===== src/rtl/lc3b_types.sv =====
// Shared cache types: largest supported associativity, a tree-bits container
// sized for it, and a constant mask helper for one-hot to binary conversion.
package lc3b_types;

  localparam int plru_max_ways = 16;

  // Tree bits for the widest supported configuration (WAYS-1 internal nodes).
  typedef logic [plru_max_ways-2:0] plru_tree_t;

  // Mask of all way indices whose bit b is set; ANDed with a one-hot way
  // vector and OR-reduced it yields bit b of the encoded way index.
  function automatic logic [plru_max_ways-1:0] way_bit_mask(input int b);
    logic [plru_max_ways-1:0] m;
    m = '0;
    for (int i = 0; i < plru_max_ways; i++) begin
      if (((i >> b) & 1) != 0) begin
        m = m | ({{(plru_max_ways-1){1'b0}}, 1'b1} << i);
      end
    end
    return m;
  endfunction

endpackage


===== src/rtl/plru_tree_logic.sv =====
// Combinational tree pseudo-LRU logic for one set: walks the heap-numbered
// tree to the victim way and produces the tree bits after touching i_way.
module plru_tree_logic
  import lc3b_types::*;
#(
  parameter int WAYS = 16
) (
  input  logic [WAYS-2:0]         i_tree,
  input  logic [$clog2(WAYS)-1:0] i_way,
  output logic [$clog2(WAYS)-1:0] o_victim,
  output logic [WAYS-2:0]         o_tree_next
);

  localparam int WAY_W = $clog2(WAYS);

  // Victim walk: reach marks the single node per level on the victim path.
  // A node bit of 1 steers into its low child, 0 into its high child.
  for (genvar gl = 0; gl <= WAY_W; gl++) begin : g_lvl
    logic [(1<<gl)-1:0] reach;
    if (gl == 0) begin : g_root
      assign reach = 1'b1;
    end else begin : g_kids
      for (genvar gp = 0; gp < (1 << gl); gp++) begin : g_pos
        localparam int PARENT = (1 << (gl - 1)) - 1 + gp / 2;
        if ((gp % 2) == 0) begin : g_low
          assign reach[gp] = g_lvl[gl-1].reach[gp/2] & i_tree[PARENT];
        end else begin : g_high
          assign reach[gp] = g_lvl[gl-1].reach[gp/2] & ~i_tree[PARENT];
        end
      end
    end
  end

  // The leaf level is one-hot on the victim way; encode it bit by bit.
  for (genvar gb = 0; gb < WAY_W; gb++) begin : g_enc
    assign o_victim[gb] = |(g_lvl[WAY_W].reach & WAYS'(way_bit_mask(gb)));
  end

  // Touch: a node at level LVL, position POS lies on the path to i_way when
  // the top LVL bits of i_way equal POS; it then takes the next way bit so
  // it points away from the touched way. Other nodes keep their value.
  for (genvar gn = 0; gn < WAYS - 1; gn++) begin : g_node
    localparam int LVL = $clog2(gn + 2) - 1;
    localparam int POS = gn + 1 - (1 << LVL);
    assign o_tree_next[gn] = ((i_way >> (WAY_W - LVL)) == WAY_W'(POS))
                           ? i_way[WAY_W-1-LVL] : i_tree[gn];
  end

endmodule


===== src/rtl/pseudo_lru_nway.sv =====
// Per-set tree pseudo-LRU replacement controller. Holds WAYS-1 tree bits per
// set, applies hit/fill touches and returns a registered victim per lookup,
// preferring the lowest invalid way. A touch to the looked-up set in the
// same cycle is forwarded into the victim walk.
module pseudo_lru_nway
  import lc3b_types::*;
#(
  parameter  int WAYS  = 16,
  parameter  int SETS  = 8,
  localparam int WAY_W = $clog2(WAYS),
  localparam int IDX_W = $clog2(SETS)
) (
  input  logic             clk,
  input  logic             rst,
  input  logic             touch,
  input  logic [IDX_W-1:0] touch_set,
  input  logic [WAY_W-1:0] touch_way,
  input  logic             lookup,
  input  logic [IDX_W-1:0] lookup_set,
  input  logic [WAYS-1:0]  valid_mask,
  output logic             victim_valid,
  output logic [WAY_W-1:0] victim_way
);

  logic [WAYS-2:0]  w_set_tree [SETS];
  logic [WAYS-2:0]  w_touch_cur;
  logic [WAYS-2:0]  w_upd_tree;
  logic [WAYS-2:0]  w_lkp_tree;
  logic [WAYS-2:0]  w_lkp_touch;
  logic [WAYS-2:0]  w_wr_tree;
  logic [WAY_W-1:0] w_upd_victim;
  logic [WAY_W-1:0] w_lkp_victim;
  logic [WAY_W-1:0] w_tree_victim;
  logic             w_same_set;
  logic             w_fwd;
  logic [WAYS-1:0]  w_inv;
  logic [WAYS-1:0]  w_inv_low;
  logic [WAY_W-1:0] w_inv_way;
  logic [WAY_W-1:0] w_victim_next;
  logic             r_victim_valid;
  logic [WAY_W-1:0] r_victim_way;

  // Per-set tree registers; reset points every set at way 0.
  for (genvar gi = 0; gi < SETS; gi++) begin : g_set
    logic [WAYS-2:0] r_tree;
    // Reload all-ones on reset, otherwise take the update when this set is touched.
    always_ff @(posedge clk) begin
      if (rst) begin
        r_tree <= '1;
      end else if (touch && (touch_set == IDX_W'(gi))) begin
        r_tree <= w_wr_tree;
      end
    end
    assign w_set_tree[gi] = r_tree;
  end

  assign w_touch_cur = w_set_tree[touch_set];
  assign w_same_set  = (touch_set == lookup_set);
  assign w_fwd       = touch && w_same_set;

  // Update path: tree of the touched set with the touch applied.
  plru_tree_logic #(.WAYS(WAYS)) u_update (
    .i_tree      (w_touch_cur),
    .i_way       (touch_way),
    .o_victim    (w_upd_victim),
    .o_tree_next (w_upd_tree)
  );

  // Lookup path walks post-touch bits when the same set is touched this cycle.
  assign w_lkp_tree = w_fwd ? w_upd_tree : w_set_tree[lookup_set];

  plru_tree_logic #(.WAYS(WAYS)) u_lookup (
    .i_tree      (w_lkp_tree),
    .i_way       (touch_way),
    .o_victim    (w_lkp_victim),
    .o_tree_next (w_lkp_touch)
  );

  // When the sets coincide both instances see the same set: with a touch the
  // lookup copy already carries it (re-touching is idempotent), without one
  // the update copy walks the stored bits directly.
  assign w_wr_tree     = w_fwd ? w_lkp_touch : w_upd_tree;
  assign w_tree_victim = (w_same_set && !touch) ? w_upd_victim : w_lkp_victim;

  // Invalid preference: isolate the lowest clear valid bit and encode it.
  assign w_inv     = ~valid_mask;
  assign w_inv_low = w_inv & (-w_inv);
  for (genvar gb = 0; gb < WAY_W; gb++) begin : g_inv_enc
    assign w_inv_way[gb] = |(w_inv_low & WAYS'(way_bit_mask(gb)));
  end

  assign w_victim_next = (|w_inv) ? w_inv_way : w_tree_victim;

  // Result registers: one-cycle valid pulse per lookup, way held otherwise.
  always_ff @(posedge clk) begin
    if (rst) begin
      r_victim_valid <= 1'b0;
      r_victim_way   <= '0;
    end else begin
      r_victim_valid <= lookup;
      if (lookup) begin
        r_victim_way <= w_victim_next;
      end
    end
  end

  assign victim_valid = r_victim_valid;
  assign victim_way   = r_victim_way;

endmodule


===== config.mk =====
export PLATFORM = asap7
export DESIGN_NAME = pseudo_lru_nway
export DESIGN_NICKNAME = d
export VERILOG_FILES = /design/src/rtl/lc3b_types.sv /design/src/rtl/plru_tree_logic.sv /design/src/rtl/pseudo_lru_nway.sv
export SDC_FILE = /design/constraint.sdc
export NUM_CORES = 1
export LEC_CHECK = 0
export ABC_AREA = 1
export BUFFER_PORTS_ARGS = -buffer_cell BUFx2_ASAP7_75t_R
export CORE_ASPECT_RATIO = 0.5
export CORE_MARGIN = 1
export CORE_UTILIZATION = 46
export CORNER = WC
export DETAILED_ROUTE_END_ITERATION = 7
export PLACE_DENSITY = 0.66
export SLEW_MARGIN = 20
export SYNTH_ARGS = -nofsm -noshare
export SYNTH_HDL_FRONTEND = slang
export SYNTH_HIERARCHICAL = 1
export SYNTH_MINIMUM_KEEP_SIZE = 0
export SYNTH_SLANG_ARGS = --single-unit

===== constraint.sdc =====
# times in ps, capacitances in fF
create_clock -name clk -period 755 [get_ports clk]
set_clock_uncertainty 5 [all_clocks]
set_input_delay 188.75 -clock clk [delete_from_list [all_inputs] [get_ports clk]]
set_output_delay 188.75 -clock clk [all_outputs]
set_load 2 [all_outputs]

==> summary.md, run 1 <==
| Metric | Value |
|---|---|
| Pleak | `1768 nW` |
| # H-tree levels | `4` |
| Fin util | `0.5293` |
| Post-cts gate resize count | `0` |
| Drt initial violations | `between 150 and 200` |
| Largest fanout on the critical path | `5` |
| Gr usage total | `0.1237` |
| Distinct cells, synth | `31` |
| Post-synth top flop | `DFFHQNx1` |
| Critical Path AT | `775 ps` |
| Worst Setup Start Kind | `input pin` |
| Synth warn | `34` |
| Fin cells | `around 1200` |
| Place WS | `-29.04 ps` |
| RSZ-0062 raised after global routing | `false` |
| M3 Wirelength | `1703 um` |
| Hold depth | `2` |
| CTS tree | `done` |
| Max-cap viol count | `0` |
| Congestion Overflow GR | `0` |
| Top routing layer used | `M5` |
| Remaining DRCs | `0` |
| Via density | `between 8 and 9` |
| Reg2Reg Depth | `14` |
| Syn nets | `approximately 1100` |
| Commonest cells after routing, fill and taps aside | `OA21x2 (190), AO21x1 (161), OAI21x1 (161), DFFHQNx1 (125), BUFx2 (103)` |
| Endpoints failing hold | `0` |
| Vias | `roughly 11000` |
| CP endpoint | `victim_way[0]$_SDFFE_PP0P_` |
| Io pins | `35` |
| Hold Buf Count CTS | `0` |
| Commonest non-fill, non-tap cell in the layout | `OA21x2` |
| FMAX | `1453 MHz` |
| Mapped Cells | `1056` |
| Worst hold path type | `reg -> reg` |
| Clock slew at reported path FFs | `roughly 17 ps` |
| Dpl cell area | `about 140 um^2` |
| Outcome | `complete, no violations` |
| Final hold slack | `93.47 ps` |
| Routed WL | `3593 um` |
| Critical path class | `in -> reg` |
| Reg-to-Reg End | `victim_way[0]$_SDFFE_PP0P_` |
| Max Root-Sink Buffers | `2` |
| Post-synthesis sequential area ratio | `0.2867` |
| Flop-to-flop setup slack | `190 ps` |
| Final ANT Viol Nets | `0` |
| Post-synthesis cell area | `~130 um^2` |
| Clock sink count | `125` |
| Rel. slew slack | `0.2722` |
| Die width | `around 26 um` |
| Routed len/inst | `2.898 um` |
| Layout area overhead | `13.26%` |
| IO buf count | `34` |
| Mean Syn Cell Area | `0.1204 um^2` |
| Routed wire length on M4 | `~480 um` |
| Final GP Congestion | `between 0.6 and 0.7` |
| Fin area | `around 140 um^2` |
| Root Driver | `BUFx8` |
| Vias in the first global route | `9394` |
| Initial core utilization | `0.4673` |
| Full die area | `350.9 um^2` |
| PnR Total Power | `between 500 and 600 uW` |
| First-pass GRT wire length | `between 5000 and 6000 um` |
| Critical path capture point type | `register` |
| Slew Limit Fails | `0` |
| Ys async rst share | `0` |
| Placed cells | `1208` |
| Setup repair bufs after CTS | `0` |
| Worst-Margin Slew | `approximately 230 ps` |
| Nets | `approximately 1200` |
| Power per standard cell area | `roughly 3600 nW/um^2` |
| Drt pass-1 iters | `4` |
| Final setup TNS | `0 ps` |
| CP required | `842 ps` |
| Cts bufs inserted | `17` |
| Die Y | `~14 um` |
| Period minus WS final | `688.0 ps` |
| Layout cell share with drive strength beyond 1 | `0.3726` |
| Core Area | `between 200 and 300 um^2` |
| # setup viols final | `0` |
| Yosys reg bits | `around 130` |
| Final-layout fill cell count | `~1400` |
| HPWL after DPL | `between 2000 and 2500 um` |
| Standard-cell rows | `43` |
| Critical Path Source | `touch_set[0]` |
| Diodes inserted | `0` |
| WL M2 | `approximately 1400 um` |
| Setup ws final | `66.97 ps` |
| Largest net degree at the start of global routing | `66` |
| Tcrit/Tclk final | `0.9113` |
| IR drop worst, VDD | `between 2 and 2.5 mV` |
| Reg2reg start | `g_set[3].r_tree[0]$_SDFFE_PP1P_` |
| Worst-Skew Late Latency | `around 120 ps` |
-- cell usage after synthesis (3+ instances only) --
cell	number	share of area
NAND2x2	5	0.0057
AOI22x1	14	0.016
AND2x2	10	0.0069
NAND2x1	77	0.053
NOR2x2	3	0.0034
NAND3x1	10	0.013
INVx2	4	0.0018
INVx1	65	0.022
AND3x1	18	0.012
OAI21x1	161	0.15
BUFx2	69	0.040
OR3x1	3	0.0021
OAI22x1	6	0.0069
BUFx3	4	0.0028
OR2x2	6	0.0041
AO21x1	161	0.11
NOR2x1	46	0.032
OA22x2	30	0.034
OA21x2	190	0.15
AOI21x1	33	0.030
DFFHQNx1	125	0.29
-- registers in the layout (all words and copies together), names as in the netlist --
name and count:
victim_way 4, g_set.r_tree 120, victim_valid 1
-- report_power, final --
group / total (mW) / switching (mW) / internal, mW
registers: 0.168 / 0.00448 / 0.163
clock network: 0.231 / 0.0759 / 0.155
logic: 0.123 / 0.0688 / 0.0527
total: 0.521 / 0.149 / 0.370
-- layout make-up --
type / instances / area [um^2] / share of cell area
well taps: 86 / 2.508 / 0.01741
clock buffers: 26 / 6.955 / 0.04829
repair buffers: 141 / 12.48 / 0.08667
flip-flops and latches: 125 / 36.45 / 0.2531
clock inverters: 6 / 0.5103 / 0.003544
multi-input cells: 783 / 81.60 / 0.5667
inverters: 73 / 3.499 / 0.02430
-- worst min path at each step --
| stage | from | end | slack (ps) |
|---|---|---|---|
| final | victim_way[3]$_SDFFE_PP0P_ | victim_way[3]$_SDFFE_PP0P_ | 93 |
| after global routing | victim_way[3]$_SDFFE_PP0P_ | victim_way[3]$_SDFFE_PP0P_ | 99 |
| after CTS | victim_way[3]$_SDFFE_PP0P_ | victim_way[3]$_SDFFE_PP0P_ | 94 |
| after detailed placement | victim_way[3]$_SDFFE_PP0P_ | victim_way[3]$_SDFFE_PP0P_ | 92 |
| after global placement | victim_way[3]$_SDFFE_PP0P_ | victim_way[3]$_SDFFE_PP0P_ | 93 |
| after floorplan | victim_way[3]$_SDFFE_PP0P_ | victim_way[3]$_SDFFE_PP0P_ | 88 |
-- cell families (layout without fill, tap and decap cells) --
| group | count (synthesis) | in the layout | share of synthesized area |
|---|---|---|---|
| simple gates | 183 | 183 | 0.1371 |
| buf+inv | 148 | 246 | 0.07155 |
| compound gates | 597 | 597 | 0.5006 |
| xor+xnor | 3 | 3 | 0.004013 |
| flops | 125 | 125 | 0.2867 |
-- metal layers --
metal / global-route usage / vias to the layer above
M1: - / 3886
M2: 0.2934 / 5894
M3: 0.2442 / 785
M4: 0.04460 / 69
M5: 0.01891 / 0
M6: 0 / 0
M7: 0 / -
-- worst max-delay path, cell delays in order --
cell,delay [ps]
BUFx2,25
INVx1,18
AND2x2,33
INVx1,43
BUFx2,56
OA22x2,38
OA21x2,32
AOI22x1,19
OA21x2,42
NAND2x1,24
OAI21x1,24
INVx1,31
NOR2x1,24
NAND2x1,22
OAI21x1,24
NOR2x1,26
NAND2x2,15
INVx1,15
NAND2x1,17
NAND3x1,36
AOI21x1,22
Power figures use the tool's default switching activity.
==> run 2, diff against run 1 <==
--- a/config.mk
+++ b/config.mk
@@ -5,7 +5,6 @@
 export SDC_FILE = /design/constraint.sdc
 export NUM_CORES = 1
 export LEC_CHECK = 0
-export ABC_AREA = 1
 export BUFFER_PORTS_ARGS = -buffer_cell BUFx2_ASAP7_75t_R
 export CORE_ASPECT_RATIO = 0.5
 export CORE_MARGIN = 1
@@ -13,7 +12,7 @@
 export CORNER = WC
 export DETAILED_ROUTE_END_ITERATION = 7
 export PLACE_DENSITY = 0.66
-export SLEW_MARGIN = 20
+export SLEW_MARGIN = 40
 export SYNTH_ARGS = -nofsm -noshare
 export SYNTH_HDL_FRONTEND = slang
 export SYNTH_HIERARCHICAL = 1
==> summary.md, run 2 <==
| Metric | Value |
|---|---|
| Ys async rst share | `0 (unchanged)` |
| HP Start | `victim_way[3]$_SDFFE_PP0P_` |
| Multi-input gate area | `86.24 um^2 (+5.7%)` |
| Yosys reg bits | `125 (unchanged)` |
| Synth top area cells | `DFFHQNx1 (27%), NAND2x1 (14%), AO21x2 (9.6%)` |
| RSZ-0062 raised after global routing | `false` |
| Top-count cell post-synth | `NAND2x1` |
| PnR Total Power | `519.9 uW (-0.29%)` |
| Die width | `26.28 um (+3.0%)` |
| Sequential cell area | `36.45 um^2 (unchanged)` |
| Worst-Skew Late Latency | `122 ps (+7 ps)` |
| Worst Path Buf+Inv | `3 (-3)` |
| Setup ws final | `41.42 ps (-25.54 ps)` |
| Mean Syn Cell Area | `0.1119 um^2 (-7.0%)` |
| Io pins | `35 (unchanged)` |
| Critical Path Source | `touch_set[1]` |
| Int Power | `378.4 uW (+2.1%)` |
| Gr usage total | `0.1121 (-0.01164)` |
| Endpoints failing hold | `0 (unchanged)` |
| Critical Path AT | `792 ps (+17 ps)` |
| Full die area | `371.5 um^2 (+5.9%)` |
| Max-cap viol count | `0 (unchanged)` |
| Switching share of total power | `0.2684 (-0.01779)` |
| Power share of the sequential group | `0.317 (-0.004)` |
| Tcrit/Tclk final | `0.9451 (+0.03383)` |
| Yosys top cell area share | `0.2689 (-0.01779)` |
| Diodes inserted | `0 (unchanged)` |
| Vias | `11170 (+5.0%)` |
| First-pass GRT wire length | `5236 um (-2.1%)` |
| IO buf count | `34 (unchanged)` |
| Final-layout fill cell count | `1439 (+5.0%)` |
| Post-synthesis sequential area ratio | `0.2689 (-0.01779)` |
| Setup repair bufs after CTS | `0 (unchanged)` |
| Outcome | `complete, no violations` |
| Largest net degree at the start of global routing | `71 (+7.6%)` |
| Clock sink count | `125 (unchanged)` |
| Standard-cell rows | `44 (+2.3%)` |
| Final ANT Viol Nets | `0 (unchanged)` |
| Layout area overhead | `13.02%` |
| Post-cts gate resize count | `0 (unchanged)` |
| Max Root-Sink Buffers | `2 (unchanged)` |
| Post-synthesis cell area | `135.6 um^2 (+6.6%)` |
| IR drop worst, VDD | `1.891 mV (-16%)` |
| CP max stage delay | `58 ps (+2 ps)` |
| Final GP Congestion | `0.6393 (+0.61%)` |
| Post-synth top flop | `DFFHQNx1` |
| Most flops, register | `g_set.r_tree` |
| # setup viols final | `0 (unchanged)` |
| Clock slew at reported path FFs | `19 ps (about the same)` |
| Vias in the first global route | `9902 (+5.4%)` |
| Commonest non-fill, non-tap cell in the layout | `NAND2x1` |
| Drt initial violations | `290 (+62%)` |
| Drt pass-1 iters | `4 (unchanged)` |
| Post-synth top cells | `NAND2x1 (217), OR2x2 (129), AO21x2 (128)` |
| Place WS | `-59.95 ps (-30.91 ps)` |
| Critical path capture point type | `register` |
| Worst-Margin Slew | `174.8 ps (-58.08 ps)` |
| Synth warn | `34 (unchanged)` |
| Core Area | `288.0 um^2 (+5.9%)` |
| Root Driver | `BUFx8` |
| Clock power share | `0.484 (+0.041)` |
| Routed WL | `3440 um (-4.3%)` |
| Hold Buf Count CTS | `0 (unchanged)` |
| Pleak | `2004 nW (+13%)` |
| CP required | `833 ps (-9 ps)` |
| # H-tree levels | `4 (unchanged)` |
| HPWL after DPL | `2457 um (-0.18%)` |
| Layout cell share with drive strength beyond 1 | `0.4711 (+0.09851)` |
| Slew Limit Fails | `0 (unchanged)` |
| Fin area | `153.2 um^2 (+6.4%)` |
| Congestion Overflow GR | `0 (unchanged)` |
| Distinct cells, synth | `32 (+3.2%)` |
| Routed len/inst | `2.480 um (-14%)` |
| Cts bufs inserted | `17 (unchanged)` |
| Commonest cells after routing, fill and taps aside | `NAND2x1 (216), AO21x2 (130), OR2x2 (129), DFFHQNx1 (125), INVx1 (101)` |
| Nets | `1316 (+12%)` |
| FMAX | `1401 MHz (-3.6%)` |
| Rel. slew slack | `0.4537 (+0.1815)` |
| Remaining DRCs | `0 (unchanged)` |
| P_sw | `139.5 uW (-6.5%)` |
| Largest fanout on the critical path | `12 (+7)` |
| Cell taking the most area after synthesis | `DFFHQNx1` |
| Power per standard cell area | `3393 nW/um^2 (-6.3%)` |
| Period minus WS final | `713.6 ps (+25.54 ps)` |
| Syn nets | `1241 (+14%)` |
| Mapped Cells | `1211 (+15%)` |
| Largest register FFs | `120 (unchanged)` |
| Top delay family on crit path | `compound AO/OA/AOI/OAI gates` |
| Initial core utilization | `0.4706 (+0.003331)` |
| Via density | `8.053 (-6.1%)` |
| Critical path class | `in -> reg` |
| Die Y | `14.14 um (+2.8%)` |
| Reg2reg start | `g_set[2].r_tree[14]$_SDFFE_PP1P_` |
| CP Cell Sequence | `BUFx2, INVx3, NAND2x2, BUFx3, OA211x2, OA21x2, AOI21x1, AO21x2, AO21x1, OR3x1, OA21x2, AND5x2, NAND3x2, AO21x1, AO21x1, OA21x2` |
| Worst hold path type | `reg -> reg` |
| CP max stage cell | `BUFx3` |
| Worst Setup Start Kind | `input pin` |
| CTS tree | `done` |
| Dpl cell area | `144.2 um^2 (+5.6%)` |
| Comb pwr share | `0.199 (-0.036)` |
## run 2: cells by family (layout without fill, tap and decap cells)
kind of cell    count (synthesis)  count (layout)  synth area share
compound gates                355             355            0.2839
xor+xnor                        6               6          0.007098
buf+inv                       212             300           0.09561
flops                         125             125            0.2689
simple gates                  513             513            0.3445
## run 2: metrics by stage
step | util | hold WS [ps] | TNS (ps) | cells
2_1_floorplan | - | 91.69 | 0 | 1211
3_5_place_dp | 0.5008 | 93.50 | -3467 | 1353
6_report | 0.5319 | 94.67 | 0 | 1387
4_1_cts | 0.5299 | 94.36 | 0 | 1385
5_1_grt | 0.5319 | 97.53 | 0 | 1387
3_3_place_gp | 0.4946 | 93.08 | -3114 | 1341
## run 2: area by class of cell
type,instances,area share
tap,88,0.01675
multi-input combinational,874,0.5629
sequential,125,0.2379
inverter,110,0.03273
clock buffer,22,0.04682
clock inverter,10,0.007993
timing repair buffer,158,0.09497
## run 2: worst min-delay path, stage by stage (launching register included)
cell,delay [ps]
DFFHQNx1,74
OR2x2,32
AOI21x1,13
## run 2: worst paths after layout
check                               end  slack [ps]  cells past startpoint
max          victim_way[0]$_SDFFE_PP0P_          41                     16
max reg2reg  victim_way[0]$_SDFFE_PP0P_         109                     14
min reg2reg  victim_way[3]$_SDFFE_PP0P_          95                      2
min          victim_way[3]$_SDFFE_PP0P_          95                      2
## run 2: layer usage
layer  global-route usage  wire length (um)
M7                      0                 0
M5                0.02396                75
M4                0.02415               389
M3                 0.2195              1610
M6                      0                 0
M2                 0.2743              1365
## run 2: power by group through the flow
stage / Combinational, mW / Sequential, mW / Clock [mW]
after global placement: 0.0997 / 0.169 / 0
after global routing: 0.107 / 0.165 / 0.259
after CTS: 0.102 / 0.165 / 0.252
after floorplan: 0.0812 / 0.169 / 0
after detailed placement: 0.101 / 0.169 / 0
final: 0.103 / 0.165 / 0.252
==> run 3, diff against run 2 <==
--- a/config.mk
+++ b/config.mk
@@ -10,7 +10,9 @@
 export CORE_MARGIN = 1
 export CORE_UTILIZATION = 46
 export CORNER = WC
+export CTS_BUF_LIST = BUFx2_ASAP7_75t_R
 export DETAILED_ROUTE_END_ITERATION = 7
+export GPL_ROUTABILITY_DRIVEN = 0
 export PLACE_DENSITY = 0.66
 export SLEW_MARGIN = 40
 export SYNTH_ARGS = -nofsm -noshare
==> summary.md, run 3 (synthesis gave the netlist of run 2 again) <==
| Metric | Value |
|---|---|
| Outcome | `complete, no violations` |
| HPWL after DPL | `2457 um (unchanged)` |
| Most flops, register | `g_set.r_tree` |
| Layout area overhead | `8.948%` |
| Full die area | `371.5 um^2 (unchanged)` |
| Hold Buf Count CTS | `0 (unchanged)` |
| Gr usage total | `0.1113 (-0.0007973)` |
| CP required | `855 ps (+22 ps)` |
| Drt initial violations | `273 (-5.9%)` |
| Setup repair bufs after CTS | `0 (unchanged)` |
| Rel. slew slack | `0.4688 (+0.01509)` |
| Critical Path AT | `787 ps (-5 ps)` |
| Post-cts gate resize count | `0 (unchanged)` |
| Io pins | `35 (unchanged)` |
| IO buf count | `34 (unchanged)` |
| CP Cell Sequence | `BUFx2, BUFx5, BUFx6f, AND2x2, AO21x1, OA222x2, AOI21x1, INVx1, OAI21x1, AO21x1, INVx1, OAI21x1, AND5x1, AO21x2, OR2x2, AO21x2` |
| IR drop worst, VDD | `1.015 mV (-46%)` |
| Largest fanout on the critical path | `17 (+5)` |
| Pleak | `1868 nW (-6.8%)` |
| Clock sink count | `125 (unchanged)` |
| CTS tree | `done` |
| # H-tree levels | `4 (unchanged)` |
| Routed WL | `3406 um (-0.99%)` |
| Endpoints failing hold | `0 (unchanged)` |
| CP max stage delay | `61 ps (+3 ps)` |
| Core Area | `288.0 um^2 (unchanged)` |
| Commonest non-fill, non-tap cell in the layout | `NAND2x1` |
| Drt pass-1 iters | `4 (unchanged)` |
| Slew Limit Fails | `0 (unchanged)` |
| Final ANT Viol Nets | `0 (unchanged)` |
| Worst hold path type | `in -> reg` |
| Congestion Overflow GR | `0 (unchanged)` |
| Final hold slack | `83.78 ps (-10.89 ps)` |
| Root Driver | `BUFx2` |
| Initial core utilization | `0.4706 (unchanged)` |
| Comb pwr share | `0.285 (+0.086)` |
| Reg2reg start | `g_set[2].r_tree[14]$_SDFFE_PP1P_` |
| HP Start | `lookup` |
| Largest register FFs | `120 (unchanged)` |
| Setup ws final | `68.50 ps (+27.07 ps)` |
| Largest net degree at the start of global routing | `71 (unchanged)` |
| Diodes inserted | `0 (unchanged)` |
| Max Root-Sink Buffers | `2 (unchanged)` |
| Max-cap viol count | `0 (unchanged)` |
| # setup viols final | `0 (unchanged)` |
| Critical Path Source | `touch_set[1]` |
| Place WS | `-59.95 ps (unchanged)` |
| First-pass GRT wire length | `5188 um (-0.92%)` |
| Standard-cell rows | `44 (unchanged)` |
| Tcrit/Tclk final | `0.9093 (-0.03586)` |
| Die width | `26.28 um (unchanged)` |
| Period minus WS final | `686.5 ps (-27.07 ps)` |
| Vias in the first global route | `9836 (-0.67%)` |
| Cts bufs inserted | `17 (unchanged)` |
| Layout cell share with drive strength beyond 1 | `0.4711 (unchanged)` |
| Critical path class | `in -> reg` |
| FMAX | `1457 MHz (+3.9%)` |
| Placed cells | `1353 (unchanged)` |
| Via density | `8.043 (-0.13%)` |
| RSZ-0062 raised after global routing | `false` |
| Fin cells | `1387 (unchanged)` |
| Worst-Skew Late Latency | `137 ps (+15 ps)` |
| P_sw | `124.9 uW (-11%)` |
| Critical path capture point type | `register` |
| Nets | `1316 (unchanged)` |
| Commonest cells after routing, fill and taps aside | `NAND2x1 (216), AO21x2 (130), OR2x2 (129), DFFHQNx1 (125), BUFx2 (117)` |
| Worst Setup Start Kind | `input pin` |
| Worst-Margin Slew | `170.0 ps (-4.829 ps)` |
| Vias | `11156 (-0.13%)` |
| Power per standard cell area | `2451 nW/um^2 (-28%)` |
| Int Power | `235.2 uW (-38%)` |
| CP max stage cell | `AND5x1` |
| Routed len/inst | `2.456 um (-0.99%)` |
| Switching share of total power | `0.3450 (+0.07664)` |
| Clock slew at reported path FFs | `61 ps (+42 ps)` |
| Power share of the sequential group | `0.450 (+0.133)` |
| Fin area | `147.7 um^2 (-3.6%)` |
| Dpl cell area | `144.2 um^2 (unchanged)` |
| Remaining DRCs | `0 (unchanged)` |
| Clock power share | `0.265 (-0.219)` |
| Die Y | `14.14 um (unchanged)` |
==> run 3: changes by cell type in the layout (fill, tap and decap cells not counted) <==
| cell | change |
|---|---|
| BUFx16f | -16 |
| INVx2 | +1 |
| INVx4 | +4 |
| BUFx2 | +17 |
| BUFx8 | -1 |
| BUFx4f | -1 |
| BUFx24 | -4 |
==> run 3: final cells by class <==
type                    count  area, um^2
inverters                 110       5.016
clock inverters            15       1.633
clock buffers              17       1.239
well taps                  88       2.566
multi-input cells         874       86.24
flip-flops and latches    125       36.45
fillers                  1478       140.3
repair buffers            158       14.55
==> run 3: routing by layer <==
layer / routed length (um) / vias to the layer above / track usage / part of all wire
M7: 0 / - / 0 / 0
M6: 0 / 0 / 0 / 0
M5: 75 / 2 / 0.02317 / 0.022
M4: 391 / 67 / 0.02887 / 0.11
M3: 1574 / 759 / 0.2149 / 0.46
M2: 1364 / 6054 / 0.2718 / 0.40
M1: - / 4274 / - / -
==> run 3: through the flow <==
| step | utilization | power, mW | setup TNS, ps |
|---|---|---|---|
| 3_5_place_dp | 0.5008 | 0.2706 | -3467 |
| 5_1_grt | 0.5128 | 0.3725 | 0 |
| 2_1_floorplan | - | 0.2498 | 0 |
| 3_3_place_gp | 0.4946 | 0.2689 | -3114 |
| 6_report | 0.5128 | 0.3619 | 0 |
| 4_1_cts | 0.5107 | 0.3608 | 0 |
==> run 3: critical path: cells and delay by family <==
family                 cells  cell delay (ps)
buffers and inverters      5              190
AO/OA/AOI/OAI              8              267
AND/OR/NAND/NOR            3              130
==> run 3: worst paths after layout <==
path	to	slack, ps	depth (start not counted)
worst max-delay path	g_set[2].r_tree[3]$_SDFFE_PP1P_	68	16
worst min-delay path	victim_way[3]$_SDFFE_PP0P_	84	3
worst max register to register	victim_way[0]$_SDFFE_PP0P_	102	14
worst min register to register	victim_way[3]$_SDFFE_PP0P_	93	2
==> run 3: power by group through the flow <==
stage / logic (mW) / clock network (mW) / registers, mW
floorplan: 0.0812 / 0 / 0.169
finish: 0.103 / 0.0959 / 0.163
global placement: 0.0997 / 0 / 0.169
CTS: 0.102 / 0.0963 / 0.163
global route: 0.107 / 0.102 / 0.163
detailed placement: 0.101 / 0 / 0.169
